$ cat src/rtl/instr_fetch_buffer.sv
// ---------------------------------------------------------------------------
// instr_fetch_buffer
//
// Purpose:
//   Small first-word-fall-through instruction queue that sits between the
//   instruction memory/cache return path and the decode stage. It lets fetch
//   keep running while decode is stalled. It presents the head instruction,
//   its PC and the pre-split opcode/func3/func7[5] fields to the decode
//   control logic. A taken branch/jump redirect (i_flush) empties the queue.
//
// Ports:
//   i_clk          core clock, rising edge
//   i_arstn        asynchronous active-low reset
//   i_fetch_valid  fetch presents a word this cycle
//   i_fetch_instr  fetched instruction word
//   i_fetch_pc     PC of i_fetch_instr
//   o_fetch_ready  buffer can accept a word (depends on registered state only)
//   i_dec_ready    decode consumes the head this cycle
//   o_dec_valid    head entry valid
//   o_dec_instr    head instruction, NOP_INSTR when not valid
//   o_dec_pc       head PC, 0 when not valid
//   o_op           o_dec_instr[6:0]
//   o_func3        o_dec_instr[14:12]
//   o_func7_5      o_dec_instr[30]
//   i_flush        redirect: discard every entry
//   o_count        number of valid entries
// ---------------------------------------------------------------------------
module instr_fetch_buffer #(
   parameter int          DEPTH     = 4,
   parameter int          XLEN      = 64,
   parameter logic [31:0] NOP_INSTR = 32'h0000_0013
) (
   input  logic                       i_clk,
   input  logic                       i_arstn,
   input  logic                       i_fetch_valid,
   input  logic [31:0]                i_fetch_instr,
   input  logic [XLEN-1:0]            i_fetch_pc,
   output logic                       o_fetch_ready,
   input  logic                       i_dec_ready,
   output logic                       o_dec_valid,
   output logic [31:0]                o_dec_instr,
   output logic [XLEN-1:0]            o_dec_pc,
   output logic [6:0]                 o_op,
   output logic [2:0]                 o_func3,
   output logic                       o_func7_5,
   input  logic                       i_flush,
   output logic [$clog2(DEPTH+1)-1:0] o_count
);

   localparam int AW = $clog2(DEPTH);
   localparam int CW = $clog2(DEPTH+1);

   localparam logic [AW-1:0] PTR_ONE    = AW'(1'b1);
   localparam logic [CW-1:0] CNT_ZERO   = CW'(1'b0);
   localparam logic [CW-1:0] CNT_DEPTH  = CW'(DEPTH);

   logic [31:0]     instr_mem_q [DEPTH];
   logic [31:0]     instr_mem_d [DEPTH];
   logic [XLEN-1:0] pc_mem_q    [DEPTH];
   logic [XLEN-1:0] pc_mem_d    [DEPTH];

   logic [AW-1:0]   wr_ptr_q, wr_ptr_d;
   logic [AW-1:0]   rd_ptr_q, rd_ptr_d;
   logic [CW-1:0]   count_q,  count_d;

   logic            fetch_ready_s;
   logic            dec_valid_s;
   logic            push_s;
   logic            pop_s;

   // Handshake qualifiers. Ready comes from the registered count alone, so a
   // full buffer refuses a word even when decode pops in the same cycle.
   always_comb begin
      fetch_ready_s = (count_q != CNT_DEPTH);
      dec_valid_s   = (count_q != CNT_ZERO) & ~i_flush;
      push_s        = i_fetch_valid & fetch_ready_s & ~i_flush;
      pop_s         = dec_valid_s & i_dec_ready;
   end

   // Next-state for pointers, count and storage; flush overrides push and pop.
   always_comb begin
      instr_mem_d = instr_mem_q;
      pc_mem_d    = pc_mem_q;
      wr_ptr_d    = wr_ptr_q;
      rd_ptr_d    = rd_ptr_q;
      count_d     = count_q;
      if (i_flush) begin
         wr_ptr_d = {AW{1'b0}};
         rd_ptr_d = {AW{1'b0}};
         count_d  = CNT_ZERO;
      end else begin
         if (push_s) begin
            instr_mem_d[wr_ptr_q] = i_fetch_instr;
            pc_mem_d[wr_ptr_q]    = i_fetch_pc;
            // DEPTH is a power of two, so natural overflow wraps modulo DEPTH
            wr_ptr_d              = wr_ptr_q + PTR_ONE;
         end else begin
            wr_ptr_d = wr_ptr_q;
         end
         if (pop_s) begin
            rd_ptr_d = rd_ptr_q + PTR_ONE;
         end else begin
            rd_ptr_d = rd_ptr_q;
         end
         count_d = count_q + {{(CW-1){1'b0}}, push_s} - {{(CW-1){1'b0}}, pop_s};
      end
   end

   // Control state: pointers and occupancy, cleared asynchronously.
   always_ff @(posedge i_clk or negedge i_arstn) begin
      if (!i_arstn) begin
         wr_ptr_q <= {AW{1'b0}};
         rd_ptr_q <= {AW{1'b0}};
         count_q  <= CNT_ZERO;
      end else begin
         wr_ptr_q <= wr_ptr_d;
         rd_ptr_q <= rd_ptr_d;
         count_q  <= count_d;
      end
   end

   // Entry storage; contents are only observed while count marks them valid,
   // so it carries no reset.
   always_ff @(posedge i_clk) begin
      instr_mem_q <= instr_mem_d;
      pc_mem_q    <= pc_mem_d;
   end

   // Head presentation: combinational read gated to a NOP when nothing valid.
   // There is no bypass, so a word written this cycle shows up next cycle.
   always_comb begin
      o_fetch_ready = fetch_ready_s;
      o_dec_valid   = dec_valid_s;
      o_count       = count_q;
      if (dec_valid_s) begin
         o_dec_instr = instr_mem_q[rd_ptr_q];
         o_dec_pc    = pc_mem_q[rd_ptr_q];
      end else begin
         o_dec_instr = NOP_INSTR;
         o_dec_pc    = {XLEN{1'b0}};
      end
      o_op      = o_dec_instr[6:0];
      o_func3   = o_dec_instr[14:12];
      o_func7_5 = o_dec_instr[30];
   end

endmodule
$ cat config.mk
export PLATFORM = asap7
export DESIGN_NAME = instr_fetch_buffer
export DESIGN_NICKNAME = d
export VERILOG_FILES = /design/src/rtl/instr_fetch_buffer.sv
export SDC_FILE = /design/constraint.sdc
export NUM_CORES = 1
export LEC_CHECK = 0
export BUFFER_PORTS_ARGS = -buffer_cell BUFx4_ASAP7_75t_R
export CORE_MARGIN = 2
export CORE_UTILIZATION = 25
export CORNER = WC
export CTS_CLUSTER_SIZE = 40
export DETAILED_ROUTE_END_ITERATION = 10
export PLACE_DENSITY_LB_ADDON = 0.05
export SETUP_SLACK_MARGIN = 15.0
export SYNTH_ARGS = -nofsm -noshare
export SYNTH_HDL_FRONTEND = slang
export SYNTH_SLANG_ARGS = --single-unit
$ cat constraint.sdc
# times in ps, capacitances in fF
create_clock -name i_clk -period 653 [get_ports i_clk]
set_input_delay 65.3 -clock i_clk [delete_from_list [all_inputs] [get_ports i_clk]]
set_output_delay 65.3 -clock i_clk [all_outputs]
set_load 5 [all_outputs]
$ cat asap7_excerpts/config.mk
# Excerpt of asap7/config.mk
# The design's config.mk overrides what is set with ?=.
export DONT_USE_CELLS          = *x1p*_ASAP7* *xp*_ASAP7*
export DONT_USE_CELLS          += SDF* ICG*
export MIN_ROUTING_LAYER       ?= M2
export MIN_CLK_ROUTING_LAYER   ?= M4
export MAX_ROUTING_LAYER       ?= M7
$ cat asap7_excerpts/tech.lef
# Excerpt of asap7/lef/asap7_tech_1x_201209.lef
LAYER M1
  TYPE ROUTING ;
  DIRECTION VERTICAL ;
  PITCH 0.036 ;
  WIDTH 0.018 ;
END M1
LAYER M2
  TYPE ROUTING ;
  DIRECTION HORIZONTAL ;
  WIDTH 0.018 ;
  PITCH 0.045 0.036 ;
END M2
LAYER M3
  TYPE ROUTING ;
  DIRECTION VERTICAL ;
  PITCH 0.036 ;
  WIDTH 0.018 ;
END M3
LAYER M4
  TYPE ROUTING ;
  DIRECTION HORIZONTAL ;
  PITCH 0.048 ;
  WIDTH 0.024 ;
END M4
LAYER M5
  TYPE ROUTING ;
  DIRECTION VERTICAL ;
  PITCH 0.048 ;
  WIDTH 0.024 ;
END M5
LAYER M6
  TYPE ROUTING ;
  DIRECTION HORIZONTAL ;
  PITCH 0.064 ;
  WIDTH 0.032 ;
END M6
LAYER M7
  TYPE ROUTING ;
  DIRECTION VERTICAL ;
  PITCH 0.064 ;
  WIDTH 0.032 ;
  TYPE ROUTING ;
  DIRECTION VERTICAL ;
END M7
# Excerpt of asap7/lef/asap7sc7p5t_28_R_1x_220121a.lef
SITE asap7sc7p5t
  CLASS CORE ;
  SIZE 0.054 BY 0.270 ;
END asap7sc7p5t
$ cat asap7_excerpts/setRC.tcl
# Excerpt of asap7/setRC.tcl
# kohm/um and fF/um, for estimates until the routed wires are extracted.
set_layer_rc -layer M2 -resistance 4.62311E-02 -capacitance 1.84542E-01
set_layer_rc -layer M3 -resistance 3.63251E-02 -capacitance 1.53955E-01
set_layer_rc -layer M4 -resistance 2.03083E-02 -capacitance 1.89434E-01
set_layer_rc -layer M5 -resistance 1.93005E-02 -capacitance 1.71593E-01
set_layer_rc -layer M6 -resistance 1.18619E-02 -capacitance 1.76146E-01
set_layer_rc -layer M7 -resistance 1.25311E-02 -capacitance 1.47030E-01
set_wire_rc -signal -resistance 3.23151E-02 -capacitance 1.73323E-01
set_wire_rc -clock -resistance 5.13971E-02 -capacitance 1.44549E-01
$ cat asap7_excerpts/cells.lib
/* An excerpt, not the whole library; the values are those that the flow read. Cells: for some kinds
   of gate, the type with the most instances after synthesis of run 1. Some cells of the worst setup
   path after synthesis of run 1 are included. Some of that path's arcs have their delay table, with
   only the index points near the path's slews and loads. Where several tables fit an arc's edges,
   the slowest sets its delay; tables that set no delay on this path are left out. Further tables
   are examples, with their first few index points only. All files have the units and conditions of
   the first. Everything else is left out. */
/* asap7/lib/NLDM/asap7sc7p5t_AO_RVT_SS_nldm_211120.lib.gz */
library (asap7sc7p5t_AO_RVT_SS_nldm_211120) {
  delay_model : table_lookup;
  capacitive_load_unit (1,ff);
  leakage_power_unit : "1pW";
  time_unit : "1ps";
  voltage_unit : "1V";
  nom_temperature : 100;
  nom_voltage : 0.63;
  operating_conditions (PVT_0P63V_100C) {
    process : 1;
    temperature : 100;
    voltage : 0.63;
  }
  cell (AO21x1_ASAP7_75t_R) {
    area : 0.08748;
    leakage_power () {
      value : 1595.57;
    }
    pin (Y) {
      direction : output;
      function : "(A1 * A2) + (B)";
    }
    pin (A1) {
      direction : input;
      capacitance : 0.514506;
    }
    pin (A2) {
      direction : input;
      capacitance : 0.528252;
    }
    pin (B) {
      direction : input;
      capacitance : 0.529141;
    }
  }
}
/* asap7/lib/NLDM/asap7sc7p5t_INVBUF_RVT_SS_nldm_220122.lib.gz */
library (asap7sc7p5t_INVBUF_RVT_SS_nldm_211120) {
  lu_table_template (delay_template_7x7_x1) {
    variable_1 : input_net_transition;
    variable_2 : total_output_net_capacitance;
  }
  cell (BUFx2_ASAP7_75t_R) {
    area : 0.0729;
    pin (Y) {
      direction : output;
      function : "A";
      timing () {
        related_pin : "A";
        timing_sense : positive_unate;
        timing_type : combinational;
        cell_rise (delay_template_7x7_x1) {
          index_1 ("10, 20, 40, 80");
          index_2 ("1.44, 2.88, 5.76");
          values ( \
            "26.3042, 31.6256, 41.1868", \
            "29.897, 35.1704, 44.8399", \
            "36.702, 41.9959, 51.6744", \
            "46.8935, 52.3365, 62.1418" \
          );
        }
      }
    }
    pin (A) {
      direction : input;
      capacitance : 0.5065;
    }
  }
  cell (INVx1_ASAP7_75t_R) {
    area : 0.04374;
    leakage_power () {
      value : 707.158;
    }
    pin (Y) {
      direction : output;
      function : "!A";
      timing () {
        related_pin : "A";
        timing_sense : negative_unate;
        timing_type : combinational;
        cell_rise (delay_template_7x7_x1) {
          index_1 ("20, 40, 80");
          index_2 ("1.44, 2.88");
          values ( \
            "20.0288, 29.3156", \
            "26.8262, 36.9058", \
            "36.0015, 49.924" \
          );
        }
      }
    }
    pin (A) {
      direction : input;
      capacitance : 0.578766;
    }
  }
}
/* asap7/lib/NLDM/asap7sc7p5t_OA_RVT_SS_nldm_211120.lib.gz */
library (asap7sc7p5t_OA_RVT_SS_nldm_211120) {
  lu_table_template (delay_template_7x7_x1) {
    variable_1 : input_net_transition;
    variable_2 : total_output_net_capacitance;
  }
  cell (OA21x2_ASAP7_75t_R) {
    area : 0.10206;
    pin (Y) {
      direction : output;
      function : "(A1 * B) + (A2 * B)";
      timing () {
        related_pin : "B";
        timing_sense : positive_unate;
        timing_type : combinational;
        when : "(A1 * !A2)";
        cell_rise (delay_template_7x7_x1) {
          index_1 ("40, 80");
          index_2 ("1.44, 2.88, 5.76, 11.52");
          values ( \
            "40.1875, 45.9779, 56.11, 75.0625", \
            "48.4416, 54.4008, 64.7197, 83.7389" \
          );
        }
      }
    }
    pin (A1) {
      direction : input;
      capacitance : 0.513005;
    }
    pin (A2) {
      direction : input;
      capacitance : 0.542924;
    }
    pin (B) {
      direction : input;
      capacitance : 0.531608;
    }
  }
}
/* asap7/lib/NLDM/asap7sc7p5t_SEQ_RVT_SS_nldm_220123.lib */
library (asap7sc7p5t_SEQ_RVT_SS_nldm_220123) {
  lu_table_template (delay_template_7x7) {
    variable_1 : input_net_transition;
    variable_2 : total_output_net_capacitance;
  }
  power_lut_template (passive_power_template_7x1) {
    variable_1 : input_transition_time;
  }
  cell (DFFASRHQNx1_ASAP7_75t_R) {
    area : 0.37908;
    pin (QN) {
      direction : output;
      function : "IQN";
      timing () {
        related_pin : "CLK";
        timing_sense : non_unate;
        timing_type : rising_edge;
        cell_fall (delay_template_7x7) {
          index_1 ("5, 10");
          index_2 ("2.88, 5.76");
          values ( \
            "103.894, 124.444", \
            "105.75, 126.286" \
          );
        }
      }
    }
    pin (CLK) {
      direction : input;
      capacitance : 0.433982;
    }
    pin (D) {
      direction : input;
      capacitance : 0.527811;
    }
    pin (RESETN) {
      direction : input;
      capacitance : 0.704025;
    }
    pin (SETN) {
      direction : input;
      capacitance : 1.02641;
    }
    ff (IQN,IQNN) {
      clear : "!SETN";
      clocked_on : "CLK";
      next_state : "!D";
      preset : "!RESETN";
    }
  }
  cell (DFFHQNx1_ASAP7_75t_R) {
    area : 0.2916;
    leakage_power () {
      value : 3148.24;
    }
    pin (QN) {
      direction : output;
      function : "IQN";
    }
    pin (CLK) {
      direction : input;
      capacitance : 0.446638;
      internal_power () {
        when : "(!D * !QN)";
        fall_power (passive_power_template_7x1) {
          index_1 ("5, 10");
          values ( \
            "0.451302, 0.449199" \
          );
        }
      }
    }
    pin (D) {
      direction : input;
      capacitance : 0.524726;
    }
    ff (IQN,IQNN) {
      clocked_on : "CLK";
      next_state : "!D";
    }
  }
}
/* asap7/lib/NLDM/asap7sc7p5t_SIMPLE_RVT_SS_nldm_211120.lib.gz */
library (asap7sc7p5t_SIMPLE_RVT_SS_nldm_211120) {
  lu_table_template (delay_template_7x7_x1) {
    variable_1 : input_net_transition;
    variable_2 : total_output_net_capacitance;
  }
  cell (AND3x1_ASAP7_75t_R) {
    area : 0.08748;
    pin (Y) {
      direction : output;
      function : "(A * B * C)";
      timing () {
        related_pin : "B";
        timing_sense : positive_unate;
        timing_type : combinational;
        cell_fall (delay_template_7x7_x1) {
          index_1 ("20, 40, 80");
          index_2 ("1.44, 2.88, 5.76");
          values ( \
            "30.712, 38.0448, 52.1525", \
            "37.0478, 44.3985, 58.5406", \
            "45.5253, 53.1073, 67.4023" \
          );
        }
      }
    }
    pin (A) {
      direction : input;
      capacitance : 0.548668;
    }
    pin (B) {
      direction : input;
      capacitance : 0.511133;
    }
    pin (C) {
      direction : input;
      capacitance : 0.510343;
    }
  }
  cell (AND4x1_ASAP7_75t_R) {
    area : 0.10206;
    leakage_power () {
      value : 1383.4;
    }
    pin (Y) {
      direction : output;
      function : "(A * B * C * D)";
    }
    pin (A) {
      direction : input;
      capacitance : 0.553061;
    }
    pin (B) {
      direction : input;
      capacitance : 0.510941;
    }
    pin (C) {
      direction : input;
      capacitance : 0.507309;
    }
    pin (D) {
      direction : input;
      capacitance : 0.526481;
    }
  }
  cell (OR2x2_ASAP7_75t_R) {
    area : 0.08748;
    pin (Y) {
      direction : output;
      function : "(A) + (B)";
      timing () {
        related_pin : "B";
        timing_sense : positive_unate;
        timing_type : combinational;
        cell_fall (delay_template_7x7_x1) {
          index_1 ("10, 20, 40, 80");
          index_2 ("1.44, 2.88");
          values ( \
            "35.9717, 41.1937", \
            "38.7949, 44.0292", \
            "45.0362, 50.2291", \
            "54.9314, 60.3567" \
          );
        }
      }
    }
    pin (A) {
      direction : input;
      capacitance : 0.473034;
    }
    pin (B) {
      direction : input;
      capacitance : 0.486821;
    }
  }
}
; After elaboration in Yosys (flattened, before gate mapping)
; Index checks and enable logic that the tools add are counted.
[op_classes]
muxes = 19
n_reduce_logical = 5
n_addsub = 4
n_lt_le_gt_ge = 3
eq_ne = 1
bitwise = 7
[ops]
columns = op, count
row1 = 256-bit bitwise mux, 1
row2 = 64-bit 2-to-1 mux, 4
row3 = 64-bit binary-select mux with 2-bit select, 1
row4 = 128-bit bitwise mux, 1
row5 = 64-bit demux with 2-bit select, 1
row6 = 32-bit 2-to-1 mux, 4
row7 = 32-bit binary-select mux with 2-bit select, 1
row8 = 32-bit demux with 2-bit select, 1
row9 = 2-bit 2-to-1 mux, 4
row10 = 3-bit greater-or-equal comparator (second input constant), 2
row11 = 2-bit NOT with 3-bit output, 2
row12 = 2-bit by 1-bit adder with 2-bit output (second input constant), 2
row13 = 1-bit bitwise AND, 4
row14 = 2-bit nonzero test, 2
row15 = 3-bit by 1-bit adder with 3-bit output, 1
row16 = 3-bit by 1-bit < comparator with 1-bit output (second input constant), 1
row17 = 3-bit 2-to-1 mux, 1
row18 = 3-bit inequality test (second input constant), 1
row19 = 3-bit nonzero test, 1
row20 = 3-bit by 1-bit subtractor with 3-bit output, 1
row21 = 2-bit AND reduction, 1
row22 = 1-bit logical AND, 1
row23 = 1-bit NOT, 1
[totals]
register_bits = 391
output_inout_bits = 112
input_bits = 101
elab_cells = 50

; Depth between registers and ports, before layout
; Gate-level depths: netlist of run 1.
[logic_depth]
word_depth = 6
mapped_depth = 8
depth_no_buf = 7

; Worst setup path after synthesis of run 1
; Ideal clock, no wire load.
[synth_path]
kind = reg-to-output
startpoint = register count_q[1] (netlist: o_count[1])
endpoint = output port o_dec_instr[30]
setup_slack_ps = 149.7
required_time_ps = 587.7
n_path_buf = 3
t_arrival_ps = 438.0
stages_incl_launch_ff = 8
path_cell_list = DFFASRHQNx1 > AND3x1 > OR2x2 > INVx1 > BUFx2 > BUFx2 > OA21x2 > BUFx2
[synth_between]
elab_chain_len = 3
[synth_rtl]
columns = item, line
row1 = "start, declared", 64  ; logic [CW-1:0] count_q, count_d;
row2 = "start signal, assigned", 118  ; count_q <= count_d;
row3 = 3-bit nonzero test, 75  ; dec_valid_s = (count_q != CNT_ZERO) & ~i_flush;
row4 = 1-bit bitwise AND, 75
row5 = 32-bit 2-to-1 mux, 135  ; if (dec_valid_s) begin
row6 = "end, declared", 41  ; output logic [31:0] o_dec_instr,
; No other way between the ends.

; Final worst setup path of run 1
[layout_path]
startpoint = register rd_ptr_q[0]
endpoint = output port o_dec_pc[25]
[layout_between]
elab_chain_len = 5
[layout_rtl]
columns = item, line
row1 = "start, declared", 63  ; logic [AW-1:0] rd_ptr_q, rd_ptr_d;
row2 = "start signal, assigned", 113  ; rd_ptr_q <= {AW{1'b0}};
row3 = "start signal, assigned", 117  ; rd_ptr_q <= rd_ptr_d;
row4 = 2-bit NOT with 3-bit output (implied by the code), 137  ; o_dec_pc = pc_mem_q[rd_ptr_q];
row5 = 64-bit binary-select mux with 2-bit select, 137
row6 = 64-bit 2-to-1 mux (implied by the code) (2 in a row), 137
row7 = 64-bit 2-to-1 mux, 135
row8 = "end, declared", 42  ; output logic [XLEN-1:0] o_dec_pc,
; No other way between the ends. The select of a mux whose other input is x is not followed.

; Cells and area after synthesis of run 1, for the excerpt's cell types
[synth_cells_by_type]
columns = lib_cell, count, area_um2
row1 = INVx1, 392, 17.146
row2 = DFFHQNx1, 384, 111.974
row3 = AND4x1, 288, 29.393
row4 = AO21x1, 238, 20.820
row5 = BUFx2, 195, 14.216
row6 = AND3x1, 99, 8.661
row7 = OA21x2, 95, 9.696
row8 = DFFASRHQNx1, 7, 2.654
row9 = OR2x2, 2, 0.175
row10 = other types (20), 611, 65.668
row11 = all cells, 2311, 280.403

; Slew, load and delay along the worst setup path after synthesis of run 1
; Ideal clock, no wire load.
[synth_path_start]
kind = reg-to-output
launch_clock_arrival_ps = 0.0
[synth_path_arcs]
columns = lib_cell, arc, edge_in_out, in_slew_ps, fanout, load_fF, cell_delay_ps, out_arrival_ps
row1 = DFFASRHQNx1, CLK -> QN, rise -> fall, 0.0, 5, 4.55, 114.0, 114.0
row2 = AND3x1, B -> Y, fall -> fall, 75.7, 4, 2.38, 49.6, 163.5
row3 = OR2x2, B -> Y, fall -> fall, 29.7, 4, 2.22, 44.7, 208.2
row4 = INVx1, A -> Y, fall -> rise, 21.6, 4, 2.03, 24.4, 232.6
row5 = BUFx2, A -> Y, rise -> rise, 34.2, 10, 5.17, 47.7, 280.3
row6 = BUFx2, A -> Y, rise -> rise, 42.4, 10, 5.32, 50.8, 331.1
row7 = OA21x2, B -> Y, rise -> rise, 43.5, 2, 5.51, 56.0, 387.1
row8 = BUFx2, A -> Y, rise -> rise, 47.0, 1, 5.00, 50.9, 438.0
[synth_capture]
t_arrival_ps = 438.0
required_time_ps = 587.7
setup_slack_ps = 149.7

==> impl_results.md, run 1 <==
- Worst Hold Depth: 4
- Pwr Total: 2709 uW
- M3 wire length: 4197 um
- Hold WC Path Type: input pin to register
- Sw frac: 0.3239
- Slew at the pin closest to its max-slew limit: 246.7 ps
- Register-to-register path setup slack: 73 ps
- CP max FO: 30
- Setup TNS Final: 0 ps
- Leak: 4.146 uW
- Final worst-path cycle share: 0.9449
- Routed wire per std cell: 3.190 um
- R2R cell count: 8
- CP Data Required Time: 588 ps
- Htree depth: 1
- Starting Density: 0.2526
- Data arrival time of the worst path: 552 ps
- Port Buffers: 212
- Gr usage total: 0.07363
- Fraction of layout cells with a size suffix above 1: 0.3520
- Routed length on M2: 3979 um
- Post-route ant nets: 0
- CTS Buf Count: 27
- Critical hold path startpoint: i_fetch_pc[52]
- Peak supply drop: 2004 uV
- Sequential share of power: 0.429
- First-pass GRT wire length: 12730 um
- Unrepaired setup endpoints after global routing: true
- Pre-CTS WS: 108.1 ps
- CTS tree: built
- Sink Count: 391
- Core Rows: 123
- Area share of the largest cell type after synthesis: 0.3993
- Global placer's final weighted congestion: 0.5277
- Vias in the first global route: 19350
- Ys Warns: 1
- Worst skew pair latency: 142 ps
- Critical Path Start Type: register
- Yosys top cell by area: DFFHQNx1
- Reg-to-reg critical path endpoint: instr_mem_q[62]
- WHS: 12.52 ps
- M4 WL: 569 um
- Clock share of power: 0.174
- DP HPWL: 5082 um
- Finish-stage setup viols: 0
- Yosys cell types: 29
- Final WL: 8966 um
- Longest Clk Path Bufs: 3
- Total grt overflow: 0
- I/O pin count: 213
- Antenna Cells: 0
- Die extent in y: 37.49 um
- Critical path capture point type: output port
- Layout fillers: 5102
- Final min period: 617.0 ps
- P per Cell Area: 8548 nW/um^2
- Via count: 21500
- Synth Register Bits: 391
- Routed vias/inst: 7.649
- Switch Pwr: 877.5 uW
- Initial DRT Pass Iterations: 4
- Die width: 37.49 um
- Internal power: 1827 uW
- Worst-path clk slew: 25 ps
- Post-synthesis sequential area ratio: 0.4088
- Clock Tree Root: BUFx8
- Worst setup margin: 35.98 ps
- Nets: 2588
- Synth area leaders: DFFHQNx1 40%, AND4x1 10%, OA211x2 8.1%, AO21x1 7.4%, INVx1 6.1%
- Worst slew margin: 0.2292
- Max Freq: 1621 MHz
- Avg Inst Size Synth: 0.1213 um^2
- Commonest non-fill, non-tap cells in the layout: 390 x INVx1, 384 x DFFHQNx1, 288 x AND4x1, 238 x AO21x1, 212 x BUFx4
- Status: completed
- Fin. Hold Viols: 0
- Gate Count Post-Synth: 2311
- Top routing layer used: M5
- Mapped Area: 280.4 um^2
- Crit Path Category: register to output port
- 1st-iter DRT viols: 459
- Core Area: 1110 um^2
- Final Slew Violations: 0
- Worst R2R Start: o_count[1]
- CP startpoint: rd_ptr_q[0]
- Most common cell after layout, fill and taps aside: INVx1
- Number of remaining DRC errors: 0
- Pin count of the biggest net entering global routing: 97
- Combinational share of power: 0.398
- Hold EP: pc_mem_q[180]
- Die area: 1406 um^2
- Final Skew: 14.17 ps
- Count of max-cap constraint violations: 0
- Area growth syn-to-layout: 13.02%
## state kept, by name, indices dropped and copies added (netlist names)
| name | flops |
|---|---|
| wr_ptr_q | 2 |
| o_count | 3 |
| instr_mem_q | 128 |
| pc_mem_q | 256 |
| rd_ptr_q | 2 |
## repair_timing
| action | in CTS | in global routing |
|---|---|---|
| cloned | 1 | 0 |
| endpoints found under the hold margin | 398 | 0 |
| endpoints found under the setup margin | 108 | 67 |
| hold buffers | 106 | 0 |
| pin swaps | 0 | 3 |
| setup buffers | 5 | 0 |
| resized for setup | 21 | 15 |
## power groups by stage
| stage | logic [uW] | registers, uW | clock network [uW] |
|---|---|---|---|
| final | 1080 | 1160 | 471 |
| after global routing | 1140 | 1180 | 500 |
| after CTS | 1080 | 1160 | 482 |
| after detailed placement | 1060 | 1190 | 0 |
| after global placement | 1060 | 1180 | 0 |
| after floorplan | 878 | 1170 | 0 |
## critical path, cell delays in order, from the launching register on
cell and delay (ps):
DFFASRHQNx1 87, BUFx2 55, BUFx4 86, NAND2x1 23
OA211x2 57, OA21x2 37, BUFx4 47
## stage by stage
stage,cells,util,cell area [um^2]
floorplan,2317,-,280.7
CTS,2809,0.2843,315.6
detailed placement,2651,0.2666,295.9
global placement,2651,0.2666,295.9
global route,2811,0.2855,316.9
finish,2811,0.2855,316.9
## area by class of cell
type,count,area (um^2),share of cell area
clock buffers,41,10.19,0.03216
repair buffers,381,37.51,0.1184
inverters,395,17.79,0.05613
multi-input cells,1282,126.8,0.4001
tie cells,7,0.3062,0.0009661
well taps,308,8.981,0.02834
flip-flops and latches,391,114.6,0.3617
clock inverters,5,0.6124,0.001932
repair inverters,1,0.08748,0.0002760
## how the worst max path moves through the flow
stage	to	slack [ps]	cells after the start
after floorplan	o_dec_instr[30]	150	7
after global placement	pc_mem_q[194]	115	6
after detailed placement	pc_mem_q[1]	108	6
after CTS	o_op[2]	11	6
after global routing	o_dec_pc[27]	8	6
final	o_dec_pc[25]	36	6
## cell usage after synthesis, drive strengths merged
master     count
OAI21          1
OA211        194
AND3          99
BUF          242
TIEHI          1
FA             1
OA21          95
AOI21          4
DFFASRHQN      7
NOR2           1
XNOR2          5
NAND2        195
OR2            2
DFFHQN       384
AND4         288
NAND3          3
AO21         383
INV          395
AND2           3
OR3            8
## logic make-up after synthesis
logic type,after synthesis,synth area share
other cells,1,0.0001560
flops,391,0.4088
buf+inv,637,0.1388
xor+xnor,5,0.002860
simple gates,599,0.2042
fa+ha+maj,1,0.0007280
compound gates,677,0.2444
## layer usage
metal,vias to the layer above,global-route usage
M3,997,0.1475
M6,0,0
M1,8205,-
M7,-,0
M4,153,0.01475
M2,12150,0.1825
M5,0,0.01178
Power figures use the tool's default switching activity.
==> run 2, diff against run 1 <==
- CORE_MARGIN: 2 -> default
- MAX_ROUTING_LAYER: default -> M5
- SKIP_CTS_REPAIR_TIMING: default -> 1
==> run 2 against run 1 <==
Compared with the run above: final cell count is 0.53% higher; combinational power hardly changed; critical path type unchanged; total power is 1.1% higher.
==> impl_results.md, run 2 (synthesis gave the netlist of run 1 again) <==
- Vias in the first global route: 19130
- Max Freq: 1591 MHz
- Antenna Cells: 0
- Number of remaining DRC errors: 0
- Htree depth: 1
- First-pass GRT wire length: 12350 um
- Total grt overflow: 0
- 1st-iter DRT viols: 460
- Worst-path clk slew: 24 ps
- Die width: 35.49 um
- Die extent in y: 35.49 um
- M3 wire length: 4118 um
- Peak supply drop: 2208 uV
- M4 WL: 412 um
- Critical Path Start Type: register
- Final Slew Violations: 0
- CTS tree: built
- Worst slew margin: 0.1905
- Leak: 4.191 uW
- Unrepaired setup endpoints after global routing: true
- Area growth syn-to-layout: 13.74%
- R2R cell count: 6
- Hold WC Path Type: input pin to register
- Fraction of layout cells with a size suffix above 1: 0.3574
- Clock share of power: 0.176
- Core Area: 1110 um^2
- P per Cell Area: 8591 nW/um^2
- Worst setup margin: 24.31 ps
- Fin. Hold Viols: 0
- CP Data Required Time: 588 ps
- Routed wire per std cell: 3.163 um
- Final Skew: 16.66 ps
- Final min period: 628.7 ps
- Count of max-cap constraint violations: 0
- Switch Pwr: 889.4 uW
- Final worst-path cycle share: 0.9628
- Most common cell after layout, fill and taps aside: INVx1
- I/O pin count: 213
- Worst skew pair latency: 143 ps
- Sw frac: 0.3246
- Slew at the pin closest to its max-slew limit: 259.0 ps
- Longest Clk Path Bufs: 3
- Commonest non-fill, non-tap cells in the layout: 390 x INVx1, 384 x DFFHQNx1, 288 x AND4x1, 238 x AO21x1, 208 x BUFx4
- Nets: 2600
- Via count: 21490
- Finish-stage setup viols: 0
- Combinational share of power: 0.399
- DP HPWL: 4743 um
- Pin count of the biggest net entering global routing: 97
- Data arrival time of the worst path: 563 ps
- CTS Buf Count: 27
- Sink Count: 391
- Pre-CTS WS: 97.85 ps
- Routed length on M2: 4195 um
- Global placer's final weighted congestion: 0.5554
- Die area: 1260 um^2
- Port Buffers: 212
- Routed vias/inst: 7.603
- Internal power: 1846 uW
- Initial DRT Pass Iterations: 4
- Most flops, register: pc_mem_q
- Crit Path Category: register to output port
- Core Rows: 123
- Post-route ant nets: 0
- Status: completed
- Largest register FFs: 256
- Layout fillers: 5178
- Starting Density: 0.2526
- Worst Hold Depth: 4
- Final WL: 8939 um
- Gr usage total: 0.1035
- Fin util: 0.2873
- Critical path capture point type: output port
- WHS: 13.17 ps
- Sequential share of power: 0.425
- Setup TNS Final: 0 ps
- CP max FO: 48
- Clock Tree Root: BUFx8
==> run 2: cell types whose count changed in the layout (fill, tap and decap cells not counted), sizes merged <==
cell,before,now
BUF,422,435
INV,399,402
CKINVDC,2,1
==> run 2: metal layers <==
metal / vias to the layer above / share of wire / global-route usage
M6: 0 / 0 / -
M1: 8232 / - / -
M4: 156 / 0.046 / 0.01518
M3: 911 / 0.46 / 0.1546
M5: 0 / 0.024 / 0.01469
M2: 12190 / 0.47 / 0.2023
M7: - / 0 / -
==> run 2: path summary, 6_finish.rpt <==
check	start	to	slack (ps)
max in group asynchronous	i_arstn	o_count[1]	591
worst min register to register	pc_mem_q[0]	pc_mem_q[0]	80
worst max register to register	o_count[1]	pc_mem_q[251]	105
min in group asynchronous	i_arstn	rd_ptr_q[1]	29
worst min-delay path	i_fetch_pc[50]	pc_mem_q[178]	13
worst max-delay path	rd_ptr_q[1]	o_dec_pc[60]	24
==> run 2: critical path, cell delays in order (launching register included) <==
cell,delay (ps)
DFFASRHQNx1,143
BUFx3,56
BUFx16f,42
OA211x2,76
OA21x2,41
BUFx4,47
==> run 2: area by class of cell <==
type	count	area (um^2)	share of cell area
Tap cell	308	8.981	0.02816
Multi-Input combinational cell	1282	127.1	0.3985
Sequential cell	391	114.6	0.3594
Inverter	395	17.66	0.05536
Timing Repair Buffer	391	38.75	0.1215
Clock inverter	5	0.6707	0.002103
Tie cell	7	0.3062	0.0009600
Clock buffer	44	10.56	0.03310
Timing Repair inverter	3	0.2770	0.0008686
==> run 2: through the flow <==
step,cell area (um^2),cells,total power (uW)
3_3_place_gp,295.1,2645,2239
2_1_floorplan,280.7,2317,2050
4_1_cts,306.3,2694,2721
3_5_place_dp,295.1,2645,2239
6_report,318.9,2826,2740
5_1_grt,318.9,2826,2847
==> run 2: power groups by stage <==
stage / combinational, uW / sequential [uW] / clock, uW
after global routing: 1160 / 1180 / 512
after global placement: 1050 / 1190 / 0
after detailed placement: 1050 / 1190 / 0
final: 1090 / 1160 / 483
after floorplan: 878 / 1170 / 0
after CTS: 1060 / 1170 / 495
==> run 3, diff against run 2 <==
- PLACE_DENSITY_LB_ADDON: 0.05 -> default
- RECOVER_POWER: default -> 25
==> run 3 against run 2 <==
Compared with the run above: non-clock buffer count is 6 lower; sequential power about the same; count of clock-buffer cells in the layout down 7; the run now ends with max-slew violations unresolved; via count is 1.5% lower; total power shrank 1.6%; sequential share of layout area grew 0.18 points; register-to-register slack worse by 62 ps; clock power down 4%.
==> impl_results.md, run 3 (synthesis gave the netlist of run 1 again) <==
- M2 usage: 0.1650
- DP HPWL: 4200 um
- Clock Tree Root: BUFx8
- Crit Path Category: register to output port
- Switch Pwr: 866.0 uW
- Routed wire per std cell: 2.668 um
- Fin util: 0.2859
- CP Data Required Time: 588 ps
- Final min period: 622.6 ps
- Worst skew pair latency: 140 ps
- Htree depth: 1
- Critical Path Start Type: register
- Post-route ant nets: 0
- M4 global-route usage: 0.01279
- Pwr Total: 2697 uW
- Global placer's final weighted congestion: 0.5654
- Final Skew: 13.87 ps
- Area growth syn-to-layout: 13.18%
- Core Rows: 123
- R2R cell count: 6
- Routed vias/inst: 7.524
- Max Freq: 1606 MHz
- Nets: 2589
- Starting Density: 0.2526
- Most flops, register: pc_mem_q
- Worst R2R Start: o_count[0]
- Clock share of power: 0.173
- Critical path capture point type: output port
- I/O pin count: 213
- Die width: 35.49 um
- Count of max-cap constraint violations: 0
- Worst Hold Depth: 4
- Vias in the first global route: 18070
- Unrepaired setup endpoints after global routing: true
- Port Buffers: 212
- Worst-path clk slew: 29 ps
- Pin count of the biggest net entering global routing: 103
- Slew at the pin closest to its max-slew limit: 404.6 ps
- Status: finished with violations
- Number of instances in the placed design: 2644
- Number of remaining DRC errors: 0
- Hold EP: instr_mem_q[120]
- Setup TNS Final: 0 ps
- Critical hold path startpoint: i_fetch_instr[24]
- Data arrival time of the worst path: 557 ps
- Commonest non-fill, non-tap cells in the layout: 390 x INVx1, 384 x DFFHQNx1, 288 x AND4x1, 238 x AO21x1, 206 x BUFx4
- Total grt overflow: 0
- Largest register FFs: 256
- Fraction of layout cells with a size suffix above 1: 0.3533
- Final WL: 7505 um
- Violated checks: max-slew violations
- Fin. Hold Viols: 0
- Die area: 1260 um^2
- Internal power: 1826 uW
- Leak: 4.136 uW
- GR peak layer: M2
- Combinational share of power: 0.397
- Longest Clk Path Bufs: 3
- Worst slew margin: -0.2645
- Gr usage total: 0.08798
- Final Slew Violations: 176
- CTS tree: built
- First-pass GRT wire length: 10770 um
- 1st-iter DRT viols: 495
- Sink Count: 391
- CP max FO: 33
- Most common cell after layout, fill and taps aside: INVx1
- GR Util M3: 0.1358
- Core Area: 1110 um^2
- Sw frac: 0.3212
- Die extent in y: 35.49 um
- Register-to-register path setup slack: 43 ps
- Via count: 21170
- Sequential share of power: 0.431
- Non-Filler Instances: 2813
- Antenna Cells: 0
- Finish-stage setup viols: 0
- Peak supply drop: 3241 uV
- P per Cell Area: 8497 nW/um^2
- CTS Buf Count: 25
- Initial DRT Pass Iterations: 4
- Reg-to-reg critical path endpoint: pc_mem_q[67]
- Hold WC Path Type: input pin to register
- Layout fillers: 5008
- Final worst-path cycle share: 0.9534
## run 3: routing by layer
layer  wire length [um]  vias up
M1                    -     8208
M2                 3209    11700
M3                 3582     1067
M4                  514      196
M5                  198        0
M6                    0        0
M7                    0        -
## run 3: how the worst max path moves through the flow
stage | endpoint | from | slack [ps] | cells past startpoint
CTS | o_dec_pc[47] | o_count[1] | -54 | 6
global placement | o_dec_pc[47] | o_count[1] | 109 | 6
global route | o_dec_pc[47] | o_count[1] | 4 | 6
finish | o_dec_pc[47] | o_count[1] | 30 | 6
detailed placement | o_dec_pc[47] | o_count[1] | 106 | 6
floorplan | o_dec_instr[30] | o_count[1] | 150 | 7
## run 3: worst max-delay path, cell delays in order, from the launching register on
cell	delay, ps
DFFASRHQNx1	116
AND3x2	50
OR2x6	51
INVx8	35
BUFx12f	50
OA21x2	43
BUFx4	43
## run 3: area by class of cell
type                    count  area (um^2)  area share
multi-input cells        1282        126.9      0.3999
clock inverters             8        1.312    0.004135
repair buffers            385        37.98      0.1197
tie cells                   7       0.3062   0.0009648
well taps                 308        8.981     0.02830
clock buffers              37        9.667     0.03046
inverters                 395        17.55     0.05532
flip-flops and latches    391        114.6      0.3612
## run 3: power by group through the flow
stage | clock [uW] | sequential (uW) | combinational (uW)
finish | 465 | 1160 | 1070
global route | 489 | 1180 | 1130
CTS | 472 | 1160 | 1040
detailed placement | 0 | 1190 | 1040
global placement | 0 | 1180 | 1040
floorplan | 0 | 1170 | 878
## run 3: metrics by stage
stage / setup WS, ps / instance area [um^2] / hold WS (ps)
final: 30.45 / 317.3 / 15.50
after global routing: 3.678 / 317.3 / 3.369
after CTS: -53.66 / 306.4 / -84.05
after detailed placement: 106.0 / 295.4 / 71.58
after global placement: 109.4 / 295.4 / 71.60
after floorplan: 149.7 / 280.7 / 37.05
